File: src/rtl/writeback_pkg.sv
// Shared writeback-stage types: WB mux select encoding, load funct3 codes, default width.
package writeback_pkg;

    localparam int XLEN_DEFAULT = 32;

    typedef enum logic [1:0] {
        WB_ALURESULT = 2'b00,
        WB_READDATA  = 2'b01,
        WB_PCPLUS    = 2'b10
    } wb_sel_e;

    localparam logic [2:0] F3_LB  = 3'b000;
    localparam logic [2:0] F3_LH  = 3'b001;
    localparam logic [2:0] F3_LW  = 3'b010;
    localparam logic [2:0] F3_LBU = 3'b100;
    localparam logic [2:0] F3_LHU = 3'b101;

endpackage

File: src/rtl/writeback_arbiter_load_align.sv
// Load-data alignment: selects the byte/half lane from the raw memory word and extends it.
module load_align
    import writeback_pkg::*;
#(
    parameter int XLEN = XLEN_DEFAULT
) (
    input  logic [XLEN-1:0] rdata,
    input  logic [1:0]      offset,
    input  logic [2:0]      funct3,
    output logic [XLEN-1:0] data,
    output logic            illegal
);

    logic [XLEN-1:0] byte_shift;
    logic [XLEN-1:0] half_shift;
    logic [7:0]      byte_lane;
    logic [15:0]     half_lane;

    // Lane select ignores misalignment: the offset bits only pick which lane is returned.
    always_comb begin
        byte_shift = rdata >> {offset, 3'b000};
        half_shift = rdata >> {offset[1], 4'b0000};
        byte_lane  = byte_shift[7:0];
        half_lane  = half_shift[15:0];
        illegal    = 1'b0;
        data       = '0;
        case (funct3)
            F3_LB:   data = {{(XLEN-8){byte_lane[7]}}, byte_lane};
            F3_LH:   data = {{(XLEN-16){half_lane[15]}}, half_lane};
            F3_LW:   data = rdata;
            F3_LBU:  data = {{(XLEN-8){1'b0}}, byte_lane};
            F3_LHU:  data = {{(XLEN-16){1'b0}}, half_lane};
            default: illegal = 1'b1;
        endcase
    end

endmodule

File: src/rtl/writeback_arbiter.sv
// Writeback stage: arbitrates MEM (source 0) against long-latency units with ageing,
// formats source-0 results and registers a single register-file write port.
module writeback_arbiter
    import writeback_pkg::*;
#(
    parameter int XLEN     = XLEN_DEFAULT,
    parameter int NUM_SRC  = 3,
    parameter int MAX_WAIT = 4,
    parameter int CNT_W    = 32
) (
    input  logic                           clk_i,
    input  logic                           rst_ni,
    input  logic [NUM_SRC-1:0]             src_valid_i,
    output logic [NUM_SRC-1:0]             src_ready_o,
    input  logic [NUM_SRC-1:0]             src_regen_i,
    input  logic [NUM_SRC-1:0][4:0]        src_rd_addr_i,
    input  logic [NUM_SRC-1:0][XLEN-1:0]   src_data_i,
    input  logic [1:0]                     s0_wbsel_i,
    input  logic [XLEN-1:0]                s0_alu_i,
    input  logic [XLEN-1:0]                s0_rdata_i,
    input  logic [XLEN-1:0]                s0_pcplus_i,
    input  logic [2:0]                     s0_funct3_i,
    output logic                           decode_regen_o,
    output logic [4:0]                     decode_rd_addr_o,
    output logic [XLEN-1:0]                decode_rd_o,
    output logic [CNT_W-1:0]               retire_cnt_o,
    output logic                           wb_err_o
);

    localparam int AGE_W = $clog2(MAX_WAIT + 1);
    localparam int PTR_W = $clog2(NUM_SRC);

    logic [AGE_W-1:0]  age_reg [1:NUM_SRC-1];
    logic [PTR_W-1:0]  rr_reg;
    logic [PTR_W-1:0]  grant_idx;
    logic              grant_any;
    logic [NUM_SRC-1:0] grant_vec;

    logic [XLEN-1:0]   la_data;
    logic              la_illegal;
    logic              sel_regen;
    logic [4:0]        sel_addr;
    logic [XLEN-1:0]   sel_data;
    logic              sel_illegal;

    // Source 0 payload is formatted here; its src_data_i slot carries nothing.
    logic unused_src0_data;
    assign unused_src0_data = ^src_data_i[0];

    load_align #(.XLEN(XLEN)) u_load_align (
        .rdata   (s0_rdata_i),
        .offset  (s0_alu_i[1:0]),
        .funct3  (s0_funct3_i),
        .data    (la_data),
        .illegal (la_illegal)
    );

    // Grant priority: starved secondary (lowest index), then MEM, then round-robin secondaries.
    always_comb begin
        int idx;
        grant_any = 1'b0;
        grant_idx = '0;
        for (int i = NUM_SRC - 1; i >= 1; i--) begin
            if (src_valid_i[i] && (age_reg[i] >= AGE_W'(MAX_WAIT))) begin
                grant_any = 1'b1;
                grant_idx = PTR_W'(i);
            end
        end
        if (!grant_any && src_valid_i[0]) begin
            grant_any = 1'b1;
            grant_idx = '0;
        end
        for (int k = 0; k < NUM_SRC - 1; k++) begin
            idx = ((int'(rr_reg) - 1 + k) % (NUM_SRC - 1)) + 1;
            if (!grant_any && src_valid_i[idx]) begin
                grant_any = 1'b1;
                grant_idx = PTR_W'(idx);
            end
        end
    end

    // One-hot ready, forced low while reset is asserted.
    for (genvar gi = 0; gi < NUM_SRC; gi++) begin : g_ready
        assign grant_vec[gi]   = grant_any && (grant_idx == PTR_W'(gi));
        assign src_ready_o[gi] = rst_ni && grant_vec[gi];
    end

    // Select the granted payload; illegal source-0 encodings yield zero data and no write.
    always_comb begin
        sel_regen   = 1'b0;
        sel_addr    = src_rd_addr_i[grant_idx];
        sel_data    = '0;
        sel_illegal = 1'b0;
        if (grant_idx == '0) begin
            case (s0_wbsel_i)
                WB_ALURESULT: sel_data = s0_alu_i;
                WB_PCPLUS:    sel_data = s0_pcplus_i;
                WB_READDATA: begin
                    sel_data    = la_illegal ? '0 : la_data;
                    sel_illegal = la_illegal;
                end
                default:      sel_illegal = 1'b1;
            endcase
            sel_regen = src_regen_i[0] && !sel_illegal;
        end else begin
            sel_regen = src_regen_i[grant_idx];
            sel_data  = src_data_i[grant_idx];
        end
    end

    // Ageing of waiting secondaries and round-robin pointer update.
    always_ff @(posedge clk_i or negedge rst_ni) begin
        if (!rst_ni) begin
            for (int i = 1; i < NUM_SRC; i++) age_reg[i] <= '0;
            rr_reg <= PTR_W'(1);
        end else begin
            for (int i = 1; i < NUM_SRC; i++) begin
                if (!src_valid_i[i] || grant_vec[i])
                    age_reg[i] <= '0;
                else if (age_reg[i] < AGE_W'(MAX_WAIT))
                    age_reg[i] <= age_reg[i] + AGE_W'(1);
            end
            if (grant_any && (grant_idx != '0))
                rr_reg <= (grant_idx == PTR_W'(NUM_SRC - 1)) ? PTR_W'(1) : grant_idx + PTR_W'(1);
        end
    end

    // Registered write port, retire counter and sticky error flag.
    always_ff @(posedge clk_i or negedge rst_ni) begin
        if (!rst_ni) begin
            decode_regen_o   <= 1'b0;
            decode_rd_addr_o <= '0;
            decode_rd_o      <= '0;
            retire_cnt_o     <= '0;
            wb_err_o         <= 1'b0;
        end else if (grant_any) begin
            decode_regen_o   <= sel_regen && (sel_addr != 5'd0);
            decode_rd_addr_o <= sel_addr;
            decode_rd_o      <= sel_data;
            retire_cnt_o     <= retire_cnt_o + CNT_W'(1);
            if (sel_illegal) wb_err_o <= 1'b1;
        end else begin
            decode_regen_o   <= 1'b0;
        end
    end

endmodule

File: config.mk
export PLATFORM = ihp-sg13g2
export DESIGN_NAME = writeback_arbiter
export DESIGN_NICKNAME = d
export VERILOG_FILES = /design/src/rtl/writeback_pkg.sv /design/src/rtl/writeback_arbiter_load_align.sv /design/src/rtl/writeback_arbiter.sv
export SDC_FILE = /design/constraint.sdc
export NUM_CORES = 1
export LEC_CHECK = 0
export ABC_AREA = 0
export BUFFER_PORTS_ARGS = -buffer_cell sg13g2_buf_2
export CAP_MARGIN = 20
export CELL_PAD_IN_SITES_DETAIL_PLACEMENT = 0
export CELL_PAD_IN_SITES_GLOBAL_PLACEMENT = 1
export CORE_MARGIN = 18
export CORE_UTILIZATION = 39
export DETAILED_ROUTE_END_ITERATION = 6
export PLACE_DENSITY_LB_ADDON = 0.1
export SLEW_MARGIN = 10
export SYNTH_ARGS = -nofsm -noshare
export SYNTH_HDL_FRONTEND = slang
export SYNTH_SLANG_ARGS = --single-unit
File: constraint.sdc
create_clock -name clk_i -period 2 [get_ports clk_i]
set_input_delay 0 -clock clk_i [delete_from_list [all_inputs] [get_ports clk_i]]
set_output_delay 0 -clock clk_i [all_outputs]
set_load 0.005 [all_outputs]
== After elaboration in Yosys (flattened, before gate mapping) ==
Cells that the tools add are included.

* Logic and storage cells: 104
* Flip-flop bits (word level): 79

* Bitwise operators: 2
* Shift operators: 2
* Reductions and logical operators: 32
* Magnitude comparators: 7
* Add/sub/neg operators: 8
* Multiplexer cells: 37
* Eq/ne operators: 8

{| class="wikitable"
|+ Operators with widths
! cell !! number
|-
| $pmux 32 s5 || 1
|-
| $mux 32 || 3
|-
| $pmux 32 s3 || 1
|-
| $bmux 32 s2 || 1
|-
| $add 32x1->32 const B || 1
|-
| $shr 32x5->16 || 1
|-
| $shr 32x5->8 || 1
|-
| $mux 1 || 15
|-
| $logic_and 1x1->1 || 14
|-
| $mux 2 || 6
|-
| $mux 3 || 4
|-
| $bmux 5 s2 || 1
|-
| $lt 3x4->1 const B || 2
|-
| $add 2x2->3 const B || 2
|-
| $add 3x1->3 const B || 2
|-
| $bmux 1 s2 || 3
|-
| $eq 3x3->1 const B || 2
|-
| $ge 3x3->1 const B || 2
|-
| $logic_not 1->1 || 6
|-
| $lt 3x3->1 const B || 2
|-
| $reduce_bool 2->1 || 3
|-
| $mux 5 || 1
|-
| $reduce_bool 5->1 || 1
|-
| $reduce_or 5->1 || 1
|-
| 15 further kinds || 20
|}

== Depth between registers and ports, before layout ==
Gate-level depths: netlist (run 1).

* Word-level depth: 20
* Depth in mapped cells: 10

== By module ==
Synthesis (run 1) repeated with hierarchy kept, for this count alone.

* Cell total of the unflattened synthesis: 607
* Area total of the unflattened synthesis: 9,291.6 sq um

{| class="wikitable"
|+ Modules (own cells, without submodules)
! module !! times used !! area an instance (sq um) !! cells an instance !! sequential area each (sq um)
|-
| writeback_arbiter || 1 || 8,236.2 || 500 || 3,870.1
|-
| load_align || 1 || 1,055.4 || 107 || 0.0
|}

== Worst setup path after synthesis (run 1) ==
Ideal clock, no wire load.

* Kind: reg-to-reg
* From: register retire_cnt_o[7]
* To: register retire_cnt_o[28]
* Library setup time: 0.129 ns
* Data arrival time: 1.136 ns
* Data required time: 1.871 ns
* Stages on the path, launching flop included: 8
* Setup slack: 0.735 ns
* Buffers on the path: 1
* Cell sequence: dfrbpq_1 -> nand3_1 -> or4_1 -> a21oi_2 -> nand4_1 -> buf_4 -> nor3_1 -> xnor2_1

* Cells in the longest elaborated chain, start to end: 1

{| class="wikitable"
|+ RTL lines
! what !! RTL line !! RTL
|-
| from (decl) || writeback_arbiter.sv:26 || <nowiki>output logic [CNT_W-1:0] retire_cnt_o,</nowiki>
|-
| from (signal assigned) || writeback_arbiter.sv:140 || <nowiki>retire_cnt_o <= retire_cnt_o + CNT_W'(1);</nowiki>
|-
| $add 32x1->32 || writeback_arbiter.sv:140 ||
|}

Every way passes these cells.
A chain may end at the register's enable or synchronous reset.

== Worst setup path after layout (run 1) ==
* From: register rr_reg[1]
* To: register decode_rd_addr_o[4]

* Cells in the longest elaborated chain, start to end: 13

{| class="wikitable"
|+ RTL lines
! what !! RTL line !! RTL
|-
| from (decl) || writeback_arbiter.sv:34 || <nowiki>logic [PTR_W-1:0] rr_reg;</nowiki>
|-
| from (signal assigned) || writeback_arbiter.sv:124 || <nowiki>rr_reg <= (grant_idx == PTR_W'(NUM_SRC - 1)) ? PTR_W'(1) : grant_idx + PTR_W'(1);</nowiki>
|-
| $sub 2x1->3 (*) || writeback_arbiter.sv:74 || <nowiki>idx = ((int'(rr_reg) - 1 + k) % (NUM_SRC - 1)) + 1;</nowiki>
|-
| parallel branches: the longest is 12 deep, another holds $add 3x2->4 || - ||
|-
| to (signal assigned) || writeback_arbiter.sv:138 || <nowiki>decode_rd_addr_o <= sel_addr;</nowiki>
|-
| to (decl) || writeback_arbiter.sv:24 || <nowiki>output logic [4:0] decode_rd_addr_o,</nowiki>
|}

Mark *: on every way between the ends. The select of a mux whose other input is x is not followed.

==> results.yml, run 1 <==
finish:
  multi_input_area_sq_um: 5130
  area_growth_pct: 37.3
  fin_nets: 1161
  drive_gt1_frac: 0.304
  insertedDiodeCount: 0
  fillCellCount: 1392
  final_cells: 940
  seqCellArea_sq_um: 3870
floorplan:
  die_h_microns: 193
  rows: 41
  io_pins: 294
  well_tap_count: 0
  initial_utilization: 0.396
  die_width_microns: 193
  die_area_sq_um: 37200
  core_sq_um: 24300
cts:
  tritoncts: "done"
  post-cts-setup-buffers: 0
  cts_buffer_depth: 2
  clk_pin_slew_worst_paths_ns: 0.03
  cts_max_level: 4
  cts_inserted_buffers: 17
  numClockSinks: 79
  insertion_delay_ns: 0.30
  root_buffer: "buf_8"
timing:
  drv_fanout: 1
  slew_headroom: 0.854
  setup_viol: 0
  hold_viol_final: 0
  finalMaxSlewViolations: 0
  worstMarginPinSlew_ns: 0.366
  fin_skew_ns: 0.00499
  period_share: 0.941
  post-route-min-period_ns: 1.88
  hold_ws_ns: 0.0202
  rsz0062_at_grt: "no"
  worst_slack_ns: 0.118
  max_clock_freq_ghz: 0.531
  setup_tns_ns: 0
power:
  p_clk_frac: 0.286
  p_total_uw: 6100
  power_density_nw_per_um2: 462
  combPwrFrac: 0.243
  max-vdd-ir-drop_uv: 18400
  switchingPower_uw: 1430
  swShare: 0.235
  internal-power_uw: 4660
  p_leak_uw: 0.780
  pwr-share-seq: 0.472
outcome:
  failed_checks: "max-fanout violations"
  status: "complete, but fails checks"
drt:
  drt_iter0_drc: 273
  drc: 0
  wl_per_cell_microns: 31.1
  drt-metal2-wl_microns: 15600
  first_pass_iters: 4
  metal4_length_microns: 482
  wirelength_microns: 29200
  viasPerCell: 5.81
  dr_wl_metal3_microns: 13100
  ant_nets: 0
  dr_total_vias: 5466
synth:
  avgSynthCellArea_sq_um: 15.6
  yosysSeqAreaShare: 0.403
  synth_area_sq_um: 9610
  synth_cell_types: 35
  synth_fp_nets: 835
  ys_ff_latch: 79
  synthTopCellsByArea: "dfrbpq_1, mux2_1, o21ai_1"
  ys.flop_type: "dfrbpq_1"
  synth_warnings: 1
  synth_top_area_cell: "dfrbpq_1"
  syn_inst: 615
  synth_top_area_frac: 0.403
min_path:
  hold_class: "in2reg"
  min-delay-start: "src_rd_addr_i[1]"
worst_setup_path:
  crit_chain: "mux2_1 > a221oi_1 > buf_1 > or4_1 > nand3_1 > dlygate4sd3_1 > o21ai_1"
  crit_start: "rr_reg[1]"
  path_max_fanout: 8
  critPathTopFamily: "buffers and inverters"
  critPathKind: "reg2reg"
  cp_slowest_cell: "dlygate4sd3_1"
  arrival_ns: 2.04
  worstPathBufferInverterCount: 2
  max_stage_delay_ns: 0.43
  cp.required_ns: 2.16
  regToRegStartpoint: "rr_reg[1]"
  start_kind: "register"
  endpoint_kind: "register"
global_route:
  grt_antenna_before_repair: 0
  globalRouteOverflowTotal: 0
  grt_usage: 0.103
  grt_start_max_net_pins: 17
  gr-usage-metal2: 0.254
  grt_pass1_wl_microns: 42400
  grt_pass1_vias: 5846
  grt_use_metal3: 0.166
  busiest_layer: "Metal2"
  grt_util_metal4: 0
place:
  place_hpwl_microns: 24400
  gp_congestion: 0.577
  numPortBuffers: 261
  pre_cts_slack_ns: 0.253
  dp_cells: 895
job:
  maxCapViolCount: 0
-- synth_stat cells (2+ instances only) --
cell type / n
a21o_1: 20
and2_1: 38
or2_1: 2
a22oi_1: 10
or4_1: 5
xnor2_1: 24
o21ai_1: 82
and3_1: 2
nand4_1: 6
mux4_1: 3
a21oi_1: 56
buf_8: 2
nor2_1: 25
dfrbpq_1: 79
nand3_1: 19
mux2_1: 53
nor2b_1: 6
nor3_2: 3
xor2_1: 11
buf_4: 8
a221oi_1: 16
nor3_1: 3
nand2_1: 35
nand2b_1: 33
nand3b_1: 2
buf_1: 24
buf_2: 13
inv_1: 26
and4_1: 3
-- through the flow --
stage                     cell area, sq um  utilization
final                                13200        0.544
after global routing                 13200        0.544
after CTS                            13200        0.544
after detailed placement             12000        0.495
after global placement               12000        0.495
after floorplan                       9610            -
-- layout by cell type (no fill, tap or decap), drive strengths merged --
cell type / instances
inv: 28
a21oi: 57
xnor2: 24
nand2b: 33
dfrbpq: 79
a21o: 20
nor2: 25
nor4: 2
nor2b: 6
mux2: 53
nand2: 35
a22oi: 10
mux4: 3
o21ai: 82
xor2: 11
nand4: 6
or3: 1
nor3: 6
and3: 2
nand3b: 2
nand3: 19
or4: 5
a221oi: 16
and4: 3
or2: 3
buf: 344
dlygate4sd3: 27
and2: 38
-- metal layers --
layer / up-vias / part of all wire
Metal1: 2870 / -
Metal2: 2512 / 0.53
Metal5: - / 0
Metal4: 0 / 0.017
Metal3: 84 / 0.45
-- worst reg2reg max path, stage delays in order (launching register included) --
cell and delay, ns:
dfrbpq_1 0.22, mux2_1 0.19, a221oi_1 0.34, buf_1 0.23, or4_1 0.13, nand3_1 0.13, dlygate4sd3_1 0.43, o21ai_1 0.09
-- path summary, 6_finish.rpt --
| kind | endpoint | slack [ns] | depth (start not counted) |
|---|---|---|---|
| worst max-delay path | decode_rd_addr_o[4] | 0.12 | 7 |
| worst min-delay path | decode_rd_addr_o[1] | 0.02 | 4 |
| worst max register to register | decode_rd_addr_o[4] | 0.12 | 7 |
| worst min register to register | age_reg[3] | 0.28 | 1 |
| max in group asynchronous | decode_rd_o[26] | 1.13 | 4 |
| min in group asynchronous | age_reg[3] | 0.32 | 2 |
-- layout make-up --
type / count / share of cell area
sequential: 79 / 0.293
inverter: 27 / 0.0113
timing repair buffer: 354 / 0.249
clock inverter: 1 / 0.000412
multi-input combinational: 462 / 0.389
clock buffer: 17 / 0.0568
-- repair_timing --
item,CTS,global route
gates resized for setup,0,0
setup endpoints to repair,0,0
hold buffers,27,0
hold endpoints to repair,28,0
-- cell families (layout without fill, tap and decap cells) --
family / Yosys count / count (layout) / synth area share
compound gates: 185 / 185 / 0.194
flops: 79 / 79 / 0.403
buf+inv: 74 / 399 / 0.0629
xor+xnor: 35 / 35 / 0.0529
simple gates: 186 / 186 / 0.176
mux: 56 / 56 / 0.112
-- power groups by stage --
stage	clock (uW)	combinational (uW)	sequential, uW
3_3_place_gp	0	1410	2880
5_1_grt	1840	1640	2920
3_5_place_dp	0	1440	2890
6_report	1740	1480	2880
2_1_floorplan	0	781	2860
4_1_cts	1780	1490	2880
Power figures use the tool's default switching activity.
==> inputs of run 2 (changes only) <==
ABC_CLOCK_PERIOD_IN_PS = 2000   (was not set)
CORE_MARGIN = 35   (was 18)
CTS_BUF_LIST = sg13g2_buf_16   (was not set)
==> run 2 against run 1 <==
The flow still finishes with violations (max-fanout violations). Clock-buffer cell count unchanged. Non-clock buffer count decreased by 21. Hold slack improved by 0.014 ns. Utilization increased by 0.13 points. Cell area decreased by 2.2%. Maximum frequency increased by 10%. Worst setup slack improved by 0.17 ns. Critical path type unchanged. Highest routed layer unchanged.
==> results.yml, run 2 (synthesis gave the netlist of run 1 again) <==
worst_setup_path:
  regToRegEndpoint: "decode_regen_o"
  crit_end: "decode_regen_o"
  cp.required_ns: 2.08
  path_max_fanout: 8
  timing.reg2reg.setup_slack_ns: 0.29
  critPathTopFamily: "buffers and inverters"
  cp.depth: 8
  max_stage_delay_ns: 0.25
  crit_chain: "mux2_1 > a221oi_1 > buf_1 > buf_1 > or4_1 > nand3_1 > and4_1 > a221oi_1"
  rr_worst_depth: 8
  endpoint_kind: "register"
  regToRegStartpoint: "rr_reg[1]"
  worstPathBufferInverterCount: 2
  arrival_ns: 1.78
  crit_start: "rr_reg[1]"
  start_kind: "register"
  cp_slowest_cell: "buf_1"
  critPathKind: "reg2reg"
power:
  p_leak_uw: 0.757
  max-vdd-ir-drop_uv: 8890
  power_density_nw_per_um2: 473
floorplan:
  die_h_microns: 227
  well_tap_count: 0
  io_pins: 294
  die_width_microns: 227
  initial_utilization: 0.406
  die_area_sq_um: 51500
  core_sq_um: 23700
  rows: 40
timing:
  worstMarginPinSlew_ns: 0.393
  drv_fanout: 1
  slew_headroom: 0.843
  hold_ws_ns: 0.0347
  hold_viol_final: 0
  fin_skew_ns: 0.00626
  max_clock_freq_ghz: 0.586
  period_share: 0.854
  rsz0062_at_grt: "no"
  finalMaxSlewViolations: 0
  setup_viol: 0
  post-route-min-period_ns: 1.71
  setup_tns_ns: 0
finish:
  layout_commonest_cell: "buf_2"
  drive_gt1_frac: 0.318
  fin_nets: 1140
  area_growth_pct: 34.3
  insertedDiodeCount: 0
  layout_common_cells: "buf_2, o21ai_1, dfrbpq_1, buf_1, a21oi_1"
cts:
  clk_pin_slew_worst_paths_ns: 0.02
  insertion_delay_ns: 0.22
  cts_buffer_depth: 2
  cts_inserted_buffers: 17
  numClockSinks: 79
  tritoncts: "done"
  ctsResizeCount: 0
  root_buffer: "buf_16"
  cts_max_level: 4
  post-cts-setup-buffers: 0
drt:
  drt-metal2-wl_microns: 17600
  ant_nets: 0
  first_pass_iters: 4
  viasPerCell: 5.85
  drt_iter0_drc: 289
  dr_wl_metal3_microns: 14800
  wirelength_microns: 33200
  dr_total_vias: 5372
  wl_per_cell_microns: 36.1
  drc: 0
  metal4_length_microns: 719
global_route:
  grt_start_max_net_pins: 17
  globalRouteOverflowTotal: 0
  grt_pass1_vias: 5590
  grt_antenna_before_repair: 0
  grt_usage: 0.0827
  grt_pass1_wl_microns: 45600
place:
  place_hpwl_microns: 29000
  gp_congestion: 0.601
  numPortBuffers: 261
outcome:
  failed_checks: "max-fanout violations"
  status: "complete, but fails checks"
min_path:
  hold_depth: 3
  hold_class: "in2reg"
job:
  maxCapViolCount: 0
[run 2: cell types whose count changed in the layout (fill, tap and decap cells not counted), sizes merged]
| cell | before | now |
|---|---|---|
| dlygate4sd3 | 27 | 6 |
[run 2: how the worst min path moves through the flow]
stage                     slack, ns        endpoint            from
after CTS                      0.01      age_reg[3]  src_valid_i[1]
after detailed placement       0.19  decode_regen_o  src_regen_i[1]
after floorplan                0.06  src_ready_o[1]          rst_ni
after global placement         0.19  decode_regen_o  src_regen_i[1]
after global routing           0.03      age_reg[3]  src_valid_i[1]
final                          0.03      age_reg[3]  src_valid_i[1]
[run 2: worst min-delay path, cell delays in order]
cell	delay, ns
buf_2	0.09
nand2_1	0.08
nor2_1	0.04
[run 2: per-stage QoR]
| step | cells | utilization | setup slack, ns | cell area, sq um | power (uW) |
|---|---|---|---|---|---|
| 6_report | 919 | 0.546 | 0.293 | 12900 | 6110 |
| 5_1_grt | 919 | 0.546 | 0.125 | 12900 | 6390 |
| 4_1_cts | 919 | 0.546 | 0.287 | 12900 | 6160 |
| 3_5_place_dp | 895 | 0.509 | 0.321 | 12000 | 4390 |
| 3_3_place_gp | 895 | 0.509 | 0.355 | 12000 | 4360 |
| 2_1_floorplan | 615 | - | 0.735 | 9610 | 3640 |
[run 2: metal layers]
metal / global-route usage / share of wire
Metal4: 0.00191 / 0.022
Metal2: 0.201 / 0.53
Metal5: 0 / 0
Metal3: 0.135 / 0.45
[run 2: report_power, final]
| part | switching [uW] | internal, uW |
|---|---|---|
| combinational | 734 | 748 |
| clock | 519 | 1230 |
| sequential | 187 | 2700 |
| total | 1440 | 4670 |
[run 2: final cells by class]
| type | count | area [sq um] |
|---|---|---|
| Sequential cell | 79 | 3870 |
| Clock inverter | 1 | 5.44 |
| Timing Repair Buffer | 333 | 2980 |
| Inverter | 27 | 149 |
| Multi-Input combinational cell | 462 | 5130 |
| Clock buffer | 17 | 771 |
| Fill cell | 1360 | 10800 |
[run 2: what timing repair did]
action                                 CTS  global route
hold buffers                             6             0
setup endpoints to repair                0             0
endpoints found under the hold margin    7             0
